$ cat src/rtl/neuron_pkg.sv
// rtl/neuron_pkg.sv - shared types, widths and error saturation for neuron supervisors
package neuron_pkg;

   localparam int ERR_W = 16;
   localparam int ACT_W = 32;

   typedef enum logic [1:0] {
      IDLE    = 2'd0,
      SETTLE  = 2'd1,
      COMPARE = 2'd2,
      LEARN   = 2'd3
   } state_e;

   // Clamp a 34-bit signed difference into the 16-bit signed error range.
   function automatic logic signed [ERR_W-1:0] sat16(input logic signed [ACT_W+1:0] v);
      if (v > 34'sd32767) begin
         return 16'sh7FFF;
      end else if (v < -34'sd32768) begin
         return 16'sh8000;
      end else begin
         return v[ERR_W-1:0];
      end
   endfunction

endpackage

$ cat src/rtl/neuron_error_supervisor_if.sv
// rtl/neuron_error_supervisor_if.sv - target handshake and neuron learning-port bundle
interface neuron_error_supervisor_if;
   import neuron_pkg::*;

   logic                    tgt_valid;
   logic signed [ACT_W-1:0] tgt_data;
   logic                    tgt_ready;
   logic        [ERR_W-1:0] tol;
   logic signed [ACT_W-1:0] neuron_out;
   logic signed [ERR_W-1:0] feedback_error;
   logic                    enable_learning;
   logic                    busy;
   logic                    done;
   logic                    converged;
   logic                    timeout;
   logic             [15:0] epoch_count;

   modport master (
      output tgt_valid, tgt_data, tol, neuron_out,
      input  tgt_ready, feedback_error, enable_learning, busy, done,
             converged, timeout, epoch_count
   );

   modport slave (
      input  tgt_valid, tgt_data, tol, neuron_out,
      output tgt_ready, feedback_error, enable_learning, busy, done,
             converged, timeout, epoch_count
   );

endinterface

$ cat src/rtl/error_saturator.sv
// rtl/error_saturator.sv - 34-bit target/actual difference, shift, saturation and tolerance flag
module error_saturator
   import neuron_pkg::*;
#(
   parameter int ERR_SHIFT = 0
) (
   input  logic signed [ACT_W-1:0] target,
   input  logic signed [ACT_W-1:0] actual,
   input  logic        [ERR_W-1:0] tol,
   output logic signed [ERR_W-1:0] err_sat,
   output logic                    within_tol
);

   logic signed [ACT_W+1:0] diff;
   logic signed [ACT_W+1:0] shifted;
   logic        [ACT_W+1:0] mag;

   always_comb begin
      diff    = {{2{target[ACT_W-1]}}, target} - {{2{actual[ACT_W-1]}}, actual};
      shifted = diff >>> ERR_SHIFT;
      // Tolerance uses the unshifted magnitude so ERR_SHIFT only scales the feedback.
      mag        = diff[ACT_W+1] ? -diff : diff;
      within_tol = (mag <= {{(ACT_W+2-ERR_W){1'b0}}, tol});
      err_sat    = sat16(shifted);
   end

endmodule

$ cat src/rtl/neuron_error_supervisor.sv
// rtl/neuron_error_supervisor.sv - closed-loop learn/settle training controller for one neuron
module neuron_error_supervisor
   import neuron_pkg::*;
#(
   parameter int SETTLE_CYCLES = 2,
   parameter int LEARN_CYCLES  = 1,
   parameter int ERR_SHIFT     = 0,
   parameter int MAX_ITER      = 16
) (
   input  logic                     clk,
   input  logic                     rst,
   neuron_error_supervisor_if.slave bus
);

   localparam logic [7:0]  SETTLE_LOAD = 8'(SETTLE_CYCLES - 1);
   localparam logic [7:0]  LEARN_LOAD  = 8'(LEARN_CYCLES - 1);
   localparam logic [15:0] ITER_LIMIT  = 16'(MAX_ITER);

   state_e                  state_q, state_d;
   logic signed [ACT_W-1:0] tgt_q, tgt_d;
   logic        [ERR_W-1:0] tol_q, tol_d;
   logic             [15:0] iter_q, iter_d;
   logic             [15:0] epoch_q, epoch_d;
   logic              [7:0] cnt_q, cnt_d;
   logic signed [ERR_W-1:0] fb_q, fb_d;
   logic                    learn_q, learn_d;
   logic                    done_q, done_d;
   logic                    conv_q, conv_d;
   logic                    tmo_q, tmo_d;
   logic signed [ERR_W-1:0] err_sat;
   logic                    within_tol;

   error_saturator #(
      .ERR_SHIFT (ERR_SHIFT)
   ) u_sat (
      .target     (tgt_q),
      .actual     (bus.neuron_out),
      .tol        (tol_q),
      .err_sat    (err_sat),
      .within_tol (within_tol)
   );

   always_ff @(posedge clk or posedge rst) begin
      if (rst) begin
         state_q <= IDLE;
      end else begin
         state_q <= state_d;
      end
   end

   always_ff @(posedge clk or posedge rst) begin
      if (rst) begin
         tgt_q   <= '0;
         tol_q   <= '0;
         iter_q  <= '0;
         epoch_q <= '0;
         cnt_q   <= '0;
         fb_q    <= '0;
         learn_q <= 1'b0;
         done_q  <= 1'b0;
         conv_q  <= 1'b0;
         tmo_q   <= 1'b0;
      end else begin
         tgt_q   <= tgt_d;
         tol_q   <= tol_d;
         iter_q  <= iter_d;
         epoch_q <= epoch_d;
         cnt_q   <= cnt_d;
         fb_q    <= fb_d;
         learn_q <= learn_d;
         done_q  <= done_d;
         conv_q  <= conv_d;
         tmo_q   <= tmo_d;
      end
   end

   always_comb begin
      state_d = state_q;
      case (state_q)
         IDLE:    if (bus.tgt_valid) state_d = SETTLE;
         SETTLE:  if (cnt_q == 8'd0) state_d = COMPARE;
         COMPARE: begin
            if (within_tol || (iter_q == ITER_LIMIT)) state_d = IDLE;
            else                                      state_d = LEARN;
         end
         LEARN:   if (cnt_q == 8'd0) state_d = SETTLE;
         default: state_d = IDLE;
      endcase
   end

   always_comb begin
      tgt_d   = tgt_q;
      tol_d   = tol_q;
      iter_d  = iter_q;
      epoch_d = epoch_q;
      cnt_d   = cnt_q;
      fb_d    = fb_q;
      learn_d = learn_q;
      done_d  = 1'b0;
      conv_d  = conv_q;
      tmo_d   = tmo_q;
      case (state_q)
         IDLE: begin
            if (bus.tgt_valid) begin
               tgt_d  = bus.tgt_data;
               tol_d  = bus.tol;
               iter_d = '0;
               conv_d = 1'b0;
               tmo_d  = 1'b0;
               cnt_d  = SETTLE_LOAD;
            end
         end
         SETTLE: begin
            if (cnt_q != 8'd0) cnt_d = cnt_q - 8'd1;
         end
         COMPARE: begin
            if (within_tol) begin
               conv_d = 1'b1;
               fb_d   = '0;
               done_d = 1'b1;
            end else if (iter_q == ITER_LIMIT) begin
               tmo_d  = 1'b1;
               conv_d = 1'b0;
               fb_d   = '0;
               done_d = 1'b1;
            end else begin
               fb_d    = err_sat;
               learn_d = 1'b1;
               iter_d  = iter_q + 16'd1;
               epoch_d = (epoch_q == 16'hFFFF) ? epoch_q : epoch_q + 16'd1;
               cnt_d   = LEARN_LOAD;
            end
         end
         LEARN: begin
            // Error is only meaningful while learning is enabled, so both drop together.
            if (cnt_q == 8'd0) begin
               learn_d = 1'b0;
               fb_d    = '0;
               cnt_d   = SETTLE_LOAD;
            end else begin
               cnt_d = cnt_q - 8'd1;
            end
         end
         default: ;
      endcase
   end

   assign bus.tgt_ready       = (state_q == IDLE);
   assign bus.busy            = (state_q != IDLE);
   assign bus.feedback_error  = fb_q;
   assign bus.enable_learning = learn_q;
   assign bus.done            = done_q;
   assign bus.converged       = conv_q;
   assign bus.timeout         = tmo_q;
   assign bus.epoch_count     = epoch_q;

endmodule

$ cat src/flat_wrapper.sv
// flat-port wrapper written by rule: the top's interface ports become plain ports
module neuron_error_supervisor_flat import neuron_pkg::*;
#(
   parameter int SETTLE_CYCLES = 2,
   parameter int LEARN_CYCLES  = 1,
   parameter int ERR_SHIFT     = 0,
   parameter int MAX_ITER      = 16
)
  (clk, rst, bus_tgt_valid, bus_tgt_data, bus_tol, bus_neuron_out, bus_tgt_ready, bus_feedback_error, bus_enable_learning, bus_busy, bus_done, bus_converged, bus_timeout, bus_epoch_count);
  neuron_error_supervisor_if bus_i ();
  input  logic clk;
  input  logic rst;
  input wire logic [$bits(bus_i.tgt_valid)-1:0] bus_tgt_valid;
  input wire logic [$bits(bus_i.tgt_data)-1:0] bus_tgt_data;
  input wire logic [$bits(bus_i.tol)-1:0] bus_tol;
  input wire logic [$bits(bus_i.neuron_out)-1:0] bus_neuron_out;
  output wire logic [$bits(bus_i.tgt_ready)-1:0] bus_tgt_ready;
  output wire logic [$bits(bus_i.feedback_error)-1:0] bus_feedback_error;
  output wire logic [$bits(bus_i.enable_learning)-1:0] bus_enable_learning;
  output wire logic [$bits(bus_i.busy)-1:0] bus_busy;
  output wire logic [$bits(bus_i.done)-1:0] bus_done;
  output wire logic [$bits(bus_i.converged)-1:0] bus_converged;
  output wire logic [$bits(bus_i.timeout)-1:0] bus_timeout;
  output wire logic [$bits(bus_i.epoch_count)-1:0] bus_epoch_count;
  assign bus_i.tgt_valid = bus_tgt_valid;
  assign bus_i.tgt_data = bus_tgt_data;
  assign bus_i.tol = bus_tol;
  assign bus_i.neuron_out = bus_neuron_out;
  assign bus_tgt_ready = bus_i.tgt_ready;
  assign bus_feedback_error = bus_i.feedback_error;
  assign bus_enable_learning = bus_i.enable_learning;
  assign bus_busy = bus_i.busy;
  assign bus_done = bus_i.done;
  assign bus_converged = bus_i.converged;
  assign bus_timeout = bus_i.timeout;
  assign bus_epoch_count = bus_i.epoch_count;
  neuron_error_supervisor #(.SETTLE_CYCLES(SETTLE_CYCLES), .LEARN_CYCLES(LEARN_CYCLES), .ERR_SHIFT(ERR_SHIFT), .MAX_ITER(MAX_ITER)) u_core (.clk(clk), .rst(rst), .bus(bus_i));
endmodule
$ cat config.mk
export PLATFORM = ihp-sg13g2
export DESIGN_NAME = neuron_error_supervisor_flat
export DESIGN_NICKNAME = d
export VERILOG_FILES = /design/src/rtl/neuron_pkg.sv /design/src/rtl/neuron_error_supervisor_if.sv /design/src/rtl/error_saturator.sv /design/src/rtl/neuron_error_supervisor.sv /design/src/flat_wrapper.sv
export SDC_FILE = /design/constraint.sdc
export NUM_CORES = 1
export LEC_CHECK = 0
export BUFFER_PORTS_ARGS = -buffer_cell sg13g2_buf_2
export CORE_ASPECT_RATIO = 1.1
export CORE_MARGIN = 30
export CORE_UTILIZATION = 60
export DETAILED_ROUTE_END_ITERATION = 7
export GPL_TIMING_DRIVEN = 0
export PLACE_DENSITY = 0.92
export REMOVE_ABC_BUFFERS = 1
export SYNTH_ARGS = -nofsm -noshare
export SYNTH_HDL_FRONTEND = slang
export SYNTH_SLANG_ARGS = --single-unit
$ cat constraint.sdc
create_clock -name clk -period 4.2 [get_ports clk]
set_input_delay 0.84 -clock clk [delete_from_list [all_inputs] [get_ports clk]]
set_output_delay 0.84 -clock clk [all_outputs]
set_load 0.01 [all_outputs]
Yosys cells after proc, flatten, opt, wreduce, memory -nomap -nowiden --
Cells that the tools add are included.
Operators by class: add/sub/neg operators 5, order comparisons 3, equal/unequal tests 13, muxes and demuxes 36, bitwise gates (word level) 3, reduce and logical (&&, ||, !) cells 16
Operator list (number):
- $mux W16 | 8
- $pmux W16 S2 | 2
- $mux W8 | 5
- $gt A34 B16 Y1 const B | 1
- $le A34 B16 Y1 | 1
- $lt A34 B16 Y1 const B | 1
- $mux W34 | 1
- $neg A34 Y34 | 1
- $sub A32 B32 Y33 | 1
- $add A16 B1 Y16 const B | 2
- $pmux W8 S4 | 1
- $reduce_and A4 Y1 | 5
- $eq A16 B16 Y1 const B | 1
- $eq A16 B5 Y1 const B | 1
- $mux W1 | 11
- $logic_not A8 Y1 | 1
- $mux W2 | 4
- $ne A2 B1 Y1 const B | 4
- $pmux W2 S4 | 1
- $reduce_bool A8 Y1 | 1
- $sub A8 B1 Y8 const B | 1
- $ne A2 B2 Y1 const B | 3
- $pmux W1 S2 | 3
- $reduce_and A3 Y1 | 2
- other kinds (8) | 14
Word-level totals: register bits after elaboration 110, output and inout port bits 38, word-level logic and storage cells 87

Logic depth before layout (Yosys ltp) --
Gate-level depths: netlist of run 1.
depth after elaboration 7, depth in mapped cells 25, gate-level depth less buffers 16

Modules after synthesis --
A second synthesis of run 1 with hierarchy kept.
Unflattened totals: cell total of the unflattened synthesis 1147, area total of the unflattened synthesis 16060.3 µm²
By module, submodules not included:
- neuron_error_supervisor | instances 1, cells an instance 430, area an instance 8912.2 µm², sequential area each 5388.8 µm²
- error_saturator | instances 1, cells an instance 717, area an instance 7148.1 µm², sequential area each 0.0 µm²

Worst setup path before layout of run 1 --
No wires, ideal clock.
path type in2reg, from input bus_neuron_out[0], to register u_core.fb_q[0] (netlist: u_core.bus.feedback_error[0]), data arrival time 3.605 ns, slack 0.474 ns, stages on the path 25, buffers on the path 9, path through buf_4 nor2b_1 buf_4 a221oi_1 buf_2 o21ai_1 buf_2 or4_1 a22oi_1 and3_1 buf_2 nand3_1 buf_4 nor3_1 o21ai_1 nor4_1 nand4_1 or4_1 and2_1 a22oi_1 buf_8 a21o_2 buf_8 buf_8 o21ai_1
Between the ends: word-level cells in the longest chain between the ends 7, elaborated cells on any way between the ends 11
Ends and longest elaborated chain:
- from (decl) | RTL line flat_wrapper.sv:16 | input wire logic [$bits(bus_i.neuron_out)-1:0] bus_neuron_out;
- $sub A32 B32 Y33 (*) | RTL line error_saturator.sv:19 | diff = {{2{target[ACT_W-1]}}, target} - {{2{actual[ACT_W-1]}}, actual};
- branches (longest 4 deep; another with $neg A34 Y34)
- $mux W16 (*) | RTL line neuron_error_supervisor.sv:117 | if (within_tol) begin
- $pmux W16 S2 (*) | RTL line neuron_error_supervisor.sv:102 | case (state_q)
- to (signal assigned) | RTL line neuron_error_supervisor.sv:58 | fb_q <= '0;
- to (signal assigned) | RTL line neuron_error_supervisor.sv:69 | fb_q <= fb_d;
- to (decl) | RTL line neuron_error_supervisor.sv:25 | logic signed [ERR_W-1:0] fb_q, fb_d;
Mark *: on every way between the ends. A chain may end at the register's enable or synchronous reset.

Final worst setup path of run 1 --
from input bus_neuron_out[0], to register u_core.epoch_q[13] (netlist: u_core.bus.epoch_count[13])
Between the ends: word-level cells in the longest chain between the ends 6
Ends and longest elaborated chain:
- $sub A32 B32 Y33 (*) | RTL line error_saturator.sv:19
- $neg A34 Y34 | RTL line error_saturator.sv:22 | mag = diff[ACT_W+1] ? -diff : diff;
- $mux W34 (*) | RTL line error_saturator.sv:22
- $le A34 B16 Y1 (*) | RTL line error_saturator.sv:23 | within_tol = (mag <= {{(ACT_W+2-ERR_W){1'b0}}, tol});
- $not A1 Y1 (no line) (*)
- $reduce_and A4 Y1 (no line) (*)
- to (signal assigned) | RTL line neuron_error_supervisor.sv:67 | epoch_q <= epoch_d;
- to (decl) | RTL line neuron_error_supervisor.sv:23 | logic [15:0] epoch_q, epoch_d;
Mark *: on every way between the ends. The rest lies on a longest branch, timed or not.

==> results of run 1 <==
==> state kept, by name (all words and copies together) (netlist names), 2 cells and up <==
signal,count
u_core.tgt_q,32
u_core.iter_q,16
u_core.bus.epoch_count,16
u_core.tol_q,16
u_core.state_q,2
u_core.cnt_q,8
u_core.bus.feedback_error,16
==> worst min-delay path: stages (launching register included) <==
cell	delay, ns
dfrbpq_1	0.18
nand2_1	0.04
o21ai_1	0.04
==> per-stage QoR <==
stage / hold WS [ns] / setup slack (ns) / std cells
2_1_floorplan: 0.259 / -0.936 / 1125
6_report: 0.282 / 0.144 / 1363
3_5_place_dp: 0.275 / -0.772 / 1308
4_1_cts: 0.284 / 0.00726 / 1335
3_3_place_gp: 0.271 / -2.80 / 1245
5_1_grt: 0.292 / -0.0825 / 1363
==> worst max path at each step <==
stage / from / end / slack (ns) / depth (start not counted)
floorplan: bus_neuron_out[0] / u_core.iter_q[0] / -0.94 / 15
global placement: bus_neuron_out[0] / u_core.iter_q[0] / -2.80 / 16
detailed placement: bus_neuron_out[0] / u_core.bus.feedback_error[6] / -0.77 / 20
CTS: bus_neuron_out[1] / u_core.bus.feedback_error[6] / 0.007 / 21
global route: bus_neuron_out[0] / u_core.iter_q[0] / -0.08 / 24
finish: bus_neuron_out[0] / u_core.bus.epoch_count[13] / 0.14 / 24
==> final cells by class <==
cell class	instances	area, µm²	area share
inverter	88	479	0.0262
timing repair buffer	219	1840	0.101
clock buffer	17	749	0.0409
multi-input combinational	927	9840	0.537
sequential	110	5390	0.294
clock inverter	2	10.9	0.000595
==> kinds of logic after synthesis <==
logic type	after synthesis	synth area share
simple gates	527	0.292
buf+inv	175	0.0768
flops	110	0.328
mux	68	0.0752
xor+xnor	70	0.0619
compound gates	262	0.165
==> cell usage in the layout (no fill, tap or decap), types with 14 or more instances in the layout <==
cell      synthesis  layout
buf_2             5     136
dfrbpq_1        110     110
o21ai_1         102     102
nor2_1          100     100
nand2_1          95      94
inv_1            88      90
buf_1            69      82
mux2_1           68      68
a21oi_1          68      65
nand2b_1         58      58
nand3_1          43      43
nor2b_1          38      37
xor2_1           36      36
nor3_1           36      35
xnor2_1          34      34
a22oi_1          34      34
a221oi_1         32      32
nor4_1           29      25
and2_1           25      25
nand4_1          24      24
a21o_1           23      22
or2_1            17      17
and3_1           17      16
buf_16            0      16
or3_1            14      14
==> metal layers <==
| metal | share of wire | wire [µm] | vias to the layer above |
|---|---|---|---|
| Metal1 | - | - | 4591 |
| Metal2 | 0.50 | 18700 | 4363 |
| Metal5 | 0.0012 | 46 | - |
| Metal3 | 0.43 | 16100 | 504 |
| Metal4 | 0.076 | 2850 | 13 |
==> what timing repair did <==
item                                    4_1_cts  5_1_grt
gates resized for setup                       5       17
pin swaps                                     9       14
setup buffers                                 8       29
endpoints found under the hold margin         0        0
endpoints found under the setup margin       56       49
==> power by group <==
| part | internal, mW | switching [mW] |
|---|---|---|
| clock | 0.572 | 0.310 |
| combinational | 1.33 | 1.77 |
| sequential | 2.00 | 0.310 |
| total | 3.90 | 2.39 |
==> out/metrics.cfg, run 1 <==
[synthesis]
synthTopCellsByCount = dfrbpq_1, o21ai_1, nor2_1
synth_cells = 1212
synth_most_common_cell = dfrbpq_1
ys_ff_latch = 110
ys_warn_count = 1
synth_area_leaders = dfrbpq_1, mux2_1, o21ai_1
yosysTopAreaCellShare = 0.328
avgSynthCellArea_um2 = 13.5
synth_area_um2 = 16400
ys_types = 35
ys.flop_type = dfrbpq_1
synth_seq_area_share = 0.328
synth.largest_area_cell = dfrbpq_1

[timing]
relSlewSlack = 0.847
drv_fanout = 1
fin_setup_tns_ns = 0
hold_viol = 0
setup_viol = 0
drv_slew = 0
skew_ns = 0.0195
period_needed_ns = 4.06
period_share = 0.966
max_freq_mhz = 247
tightest_slew_ns = 0.383

[pwr]
ir_worst_vdd_mv = 9.50
p_total_mw = 6.29
power.leakage_nw = 644
pwr_density_cell_nw_per_um2 = 344

[finish]
layout.nets = 1446
final_area_um2 = 18300
n_antenna_cell = 0
syn_to_final_growth_pct = 11.6
fill_cells = 1270
layout-drive-gt1-share = 0.128
post-route-util = 0.686

[global_route]
grt_use_metal4 = 0.00282
grt_use_metal2 = 0.242
grt_max_degree = 17
grtUsagemetal3 = 0.142
grt_pass1_wl_um = 56900
grt_pass1_vias = 8581
antenna_found_initial = 0
track_usage = 0.0939
grt-busiest-layer = Metal2
grt_overflow_total = 0

[detailed_routing]
drt_iter0_markers = 778
routed_wl_um = 37700
vias_per_cell = 6.95
drc = 0
drt_first_pass_iters = 5
wire_per_inst_um = 27.7
antenna_left = 0
vias = 9471

[worst_setup_path]
r2r_start = u_core.tgt_q[6]
critPathSlowestCell = or4_1
path_buf_inv = 8
reg2reg_depth = 22
path_cells = buf_2 > nor2b_2 > a221oi_1 > buf_2 > o21ai_1 > buf_1 > a21oi_2 > nor4_1 > nor4_2 > buf_1 > nand2b_1 > or4_1 > a21oi_1 > mux2_1 > nand4_1 > buf_2 > or4_1 > and2_1 > a22oi_1 > buf_2 > buf_1 > buf_2 > nor2_1 > mux2_1
reg2reg_slack_ns = 0.55
cp_max_fo = 8
crit_top_cell = buf_2
worst-endpoint-required_ns = 4.39
setup.worst_path.start_class = primary input
arrival_ns = 4.24
regToRegEndpoint = u_core.bus.epoch_count[13]
setup.worst_path.class = in -> reg
crit_path_end_kind = register
crit_family = simple AND/OR/NAND/NOR gates
cpPeakStageDelay_ns = 0.29

[hold_path]
hp-class = reg -> reg
min_to = u_core.bus.feedback_error[4]
hold_start = u_core.bus.feedback_error[4]
whs_path_depth = 2

[cts]
clkLatencyLatePin_ns = 0.31
cts_hold_buffers = 0
cts_tree = done
cts-buffers-inserted = 17
clock_path_buffers = 2
cts_root_buf = buf_8
cts.clk_slew.worst_paths_ns = 0.03
htreeDepth = 4
numClockSinks = 110

[outcome]
violations = max-fanout violations
status = finished, violations left

[placed_design]
gp_congestion = 0.532
place_area_um2 = 17200
hpwl_um = 29500
io_buffers = 120

[floorplanning]
core_um2 = 26700
tap_cells = 0
initial_core_util = 0.615
dieArea_um2 = 50800
die_h_um = 233
pin_count = 121
rows = 45
die_w_um = 218

[run]
cap_violations = 0

Note: power is estimated with default switching activity, not from simulation.
==> run 2: changes to the inputs <==
CORE_UTILIZATION = 48   (was 60)
PLACE_DENSITY = 0.77   (was 0.92)
REMOVE_ABC_BUFFERS = not set   (was 1)
==> run 2 against run 1 <==
  * The run still ends with max-fanout violations unresolved
  * Register-to-register slack lost 0.06 ns
  * Combinational power grew 7.1%
  * Worst hold slack got worse by 0.0028 ns
  * Sequential power fell by 6%
  * Worst setup slack got worse by 0.034 ns
  * Sequential cell count unchanged
  * Critical path depth is 5 higher
  * Total power rose by 1.5%
  * Highest routed layer is now Metal4
  * Die area rose by 18%
  * Critical path type unchanged
  * Core utilization fell by 13 points
==> out/metrics.cfg, run 2 (synthesis gave the netlist of run 1 again) <==
[finish]
largest_register = u_core.tgt_q
layout-drive-gt1-share = 0.127
final_area_um2 = 19000
layout_common_cells = buf_1, buf_2, dfrbpq_1, o21ai_1, nor2_1
n_antenna_cell = 0
layout.nets = 1514
syn_to_final_growth_pct = 15.6
mostFrequentLayoutCell = buf_1
largest_register_ffs = 32
seq_area_um2 = 5390
post-route-util = 0.560
final_cells = 1431
fill_cells = 1919
multi_input_area_um2 = 9820

[timing]
fin_setup_tns_ns = 0
period_needed_ns = 4.09
hold_viol = 0
max_freq_mhz = 245
drv_slew = 0
skew_ns = 0.0132
drv_fanout = 1
tightest_slew_ns = 0.352
period_share = 0.974
setup_ws_ns = 0.110
relSlewSlack = 0.860
whs_ns = 0.280
setup_viol = 0

[detailed_routing]
drt_first_pass_iters = 5
vias = 9285
wire_per_inst_um = 27.4
drc = 0
drt_iter0_markers = 715
antenna_left = 0
vias_per_cell = 6.49
routed_wl_um = 39200

[placed_design]
place_worst_setup_slack_ns = -0.839
io_buffers = 112
hpwl_um = 31900
gp_congestion = 0.514
place_area_um2 = 17800
dpl.cell_count = 1374

[floorplanning]
initial_core_util = 0.484
core_um2 = 33900
die_h_um = 254
pin_count = 121
die_w_um = 236
rows = 51
dieArea_um2 = 60000
tap_cells = 0

[worst_setup_path]
setup.worst_path.start_class = primary input
startpoint = bus_neuron_out[0]
cpPeakStageDelay_ns = 0.22
r2r_start = u_core.tgt_q[0]
worst-endpoint-required_ns = 4.39
crit_path_end_kind = register
reg2reg_depth = 29
setup.worst_path.class = in -> reg
arrival_ns = 4.28
critPathSlowestCell = a221oi_1
crit_top_cell = buf_4
cp_max_fo = 8

[outcome]
status = finished, violations left
violations = max-fanout violations

[run]
cap_violations = 0

[cts]
cts_tree = done
clkLatencyLatePin_ns = 0.30
htreeDepth = 4
cts_root_buf = buf_8
cts.clk_slew.worst_paths_ns = 0.03
clock_path_buffers = 2
cts_hold_buffers = 0
numClockSinks = 110
cts-buffers-inserted = 17

[synthesis]
synth_nets = 1295

[hold_path]
hp-class = reg -> reg
hold_start = u_core.bus.feedback_error[11]
whs_path_depth = 2

[global_route]
grt_overflow_total = 0
antenna_found_initial = 0
track_usage = 0.0846
grt_pass1_vias = 8904
grt_pass1_wl_um = 59100
grt_max_degree = 17

[pwr]
p_total_mw = 6.39
ir_worst_vdd_mv = 9.29
pwr_density_cell_nw_per_um2 = 337
power.leakage_nw = 1030

## run 2: worst paths after layout
kind	to	slack, ns
min in group asynchronous	u_core.tol_q[8]	1.05
worst max-delay path	u_core.bus.feedback_error[14]	0.11
worst max register to register	u_core.bus.feedback_error[14]	0.49
max in group asynchronous	u_core.bus.epoch_count[3]	2.37
worst min-delay path	u_core.bus.feedback_error[11]	0.28
worst min register to register	u_core.bus.feedback_error[11]	0.28
## run 2: routing by layer
metal / vias up / global-route usage / routed length [µm]
Metal1: 4741 / - / -
Metal2: 4220 / 0.213 / 20200
Metal3: 324 / 0.129 / 16900
Metal4: 0 / 0.00445 / 2170
Metal5: - / 0 / 0
## run 2: final cells by class
cell class,count,share of cell area
Buffer,86,0.0411
Clock buffer,17,0.0395
Clock inverter,2,0.000574
Inverter,88,0.0253
Multi-Input combinational cell,927,0.518
Sequential cell,110,0.284
Timing Repair Buffer,201,0.0918
## run 2: repair_timing
action | CTS | global route
gates resized for setup | 15 | 18
pin swaps | 10 | 25
endpoints found under the setup margin | 50 | 44
setup buffers | 9 | 30
cloned | 0 | 0
## run 2: critical path, delay by kind of cell
| kind | cells | cell delay, ns |
|---|---|---|
| simple gates | 7 | 1.00 |
| buf+inv | 13 | 1.33 |
| compound gates | 9 | 1.12 |
## run 2: report_power, final
group	switching, mW	internal (mW)	total (mW)
clock	0.312	0.572	0.884
combinational	1.90	1.43	3.32
sequential	0.181	2.00	2.18
==> run 3: changes to the inputs <==
PLACE_DENSITY = 0.8   (was 0.77)
clock period = 3.7 ns   (was 4.2 ns; I/O delays follow)
==> run 3 against run 2 <==
  * The run ends with max-fanout violations, negative setup slack unresolved
  * Wire length increased by 5.8%
  * Clock-buffer cell count unchanged
  * Sequential share of layout area decreased by 1.2 points
  * Critical endpoint is now u_core.bus.feedback_error[3]
==> out/metrics.cfg, run 3 (synthesis gave the netlist of run 1 again) <==
[global_route]
grt-busiest-layer = Metal2
grt_max_degree = 17
grt_overflow_total = 0
grt_pass1_wl_um = 61800
antenna_found_initial = 0
grt_pass1_vias = 9143
grt_use_metal2 = 0.232
grt_use_metal4 = 0.00179
grtUsagemetal3 = 0.128
track_usage = 0.0879

[worst_setup_path]
crit_path_end_kind = register
endpoint = u_core.bus.feedback_error[3]
startpoint = bus_neuron_out[0]
cpPeakStageDelay_ns = 0.28
reg2reg_slack_ns = 0.19
r2r_start = u_core.tgt_q[5]
regToRegEndpoint = u_core.bus.feedback_error[3]
worst-endpoint-required_ns = 3.89
path_buf_inv = 11
arrival_ns = 3.94
setup.worst_path.class = in -> reg
critPathSlowestCell = or4_1
reg2reg_depth = 26
crit_family = simple AND/OR/NAND/NOR gates
cp_max_fo = 8
path_depth = 27
crit_top_cell = buf_8
setup.worst_path.start_class = primary input

[hold_path]
hp-class = reg -> reg

[timing]
tightest_slew_ns = 0.387
rsz0062_at_grt = true
whs_ns = 0.283
relSlewSlack = 0.846
setup_viol = 22
hold_viol = 0
period_needed_ns = 3.75
skew_ns = 0.0183
fin_setup_tns_ns = -0.620
period_share = 1.01
setup_ws_ns = -0.0541
max_freq_mhz = 266
drv_slew = 0
drv_fanout = 1

[cts]
cts_hold_buffers = 0
cts.clk_slew.worst_paths_ns = 0.03
clock_path_buffers = 2
cts-buffers-inserted = 17
cts_root_buf = buf_8
clkLatencyLatePin_ns = 0.31
cts_tree = done
htreeDepth = 4
numClockSinks = 110

[floorplanning]
pin_count = 121
dieArea_um2 = 60000
initial_core_util = 0.484
rows = 51
die_w_um = 236
die_h_um = 254
core_um2 = 33900
tap_cells = 0

[finish]
layout_common_cells = buf_1, buf_2, dfrbpq_1, o21ai_1
multi_input_area_um2 = 9980
mostFrequentLayoutCell = buf_1
fill_cells = 1823
syn_to_final_growth_pct = 20.7
seq_area_um2 = 5390
n_antenna_cell = 0
largest_register_ffs = 32
post-route-util = 0.585
layout-drive-gt1-share = 0.153
layout.nets = 1558
final_area_um2 = 19800
largest_register = u_core.tgt_q
final_cells = 1475

[detailed_routing]
vias = 10000
wire_per_inst_um = 28.1
drt_first_pass_iters = 5
vias_per_cell = 6.79
antenna_left = 0
routed_wl_um = 41500
drt_iter0_markers = 807
drc = 0

[placed_design]
place_worst_setup_slack_ns = -1.10
gp_congestion = 0.512
dpl.cell_count = 1374
hpwl_um = 32000
io_buffers = 112
place_area_um2 = 17800

[pwr]
p_total_mw = 7.55
ir_worst_vdd_mv = 8.87
power.leakage_nw = 1000
pwr_density_cell_nw_per_um2 = 381

[synthesis]
synth_nets = 1295

[run]
cap_violations = 0

[outcome]
violations = max-fanout violations, negative setup slack
status = finished, violations left

==> run 3: cell type report <==
cell class	count	share of cell area
plain buffers	80	0.0411
clock buffers	17	0.0378
clock inverters	2	0.000550
inverters	88	0.0242
multi-input cells	927	0.504
flip-flops and latches	110	0.272
repair buffers	251	0.121
==> run 3: worst register-to-register path: cells and delay by family, from the launching register on <==
kind	cells	stage delay, ns
AO/OA/AOI/OAI	7	0.82
XOR/XNOR	1	0.13
buffers and inverters	10	1.06
flip-flops	1	0.17
multiplexers	1	0.13
AND/OR/NAND/NOR	7	1.10
==> run 3: timing repair <==
action                     in CTS  in global routing
setup endpoints to repair      62                 62
resized for setup              43                 53
cloned                          0                  0
setup buffers                  51                 43
pin swaps                      36                 66
==> run 3: worst min path at each step <==
| stage | startpoint | depth (start not counted) | slack, ns | to |
|---|---|---|---|---|
| detailed placement | u_core.bus.feedback_error[6] | 2 | 0.28 | u_core.bus.feedback_error[6] |
| global route | u_core.bus.feedback_error[10] | 2 | 0.30 | u_core.bus.feedback_error[10] |
| floorplan | u_core.cnt_q[7] | 2 | 0.26 | u_core.cnt_q[7] |
| global placement | u_core.cnt_q[7] | 2 | 0.27 | u_core.cnt_q[7] |
| CTS | u_core.bus.feedback_error[6] | 2 | 0.29 | u_core.bus.feedback_error[6] |
| finish | u_core.bus.feedback_error[0] | 2 | 0.28 | u_core.bus.feedback_error[0] |
==> run 3: power by group <==
group | switching [mW] | internal, mW | total [mW]
sequential | 0.213 | 2.27 | 2.48
clock | 0.364 | 0.650 | 1.01
combinational | 2.29 | 1.77 | 4.05
==> run 3: layer usage <==
layer / wire length, µm / part of all wire
Metal3: 16800 / 0.40
Metal2: 22000 / 0.53
Metal4: 2700 / 0.065
Metal5: 31 / 0.00075
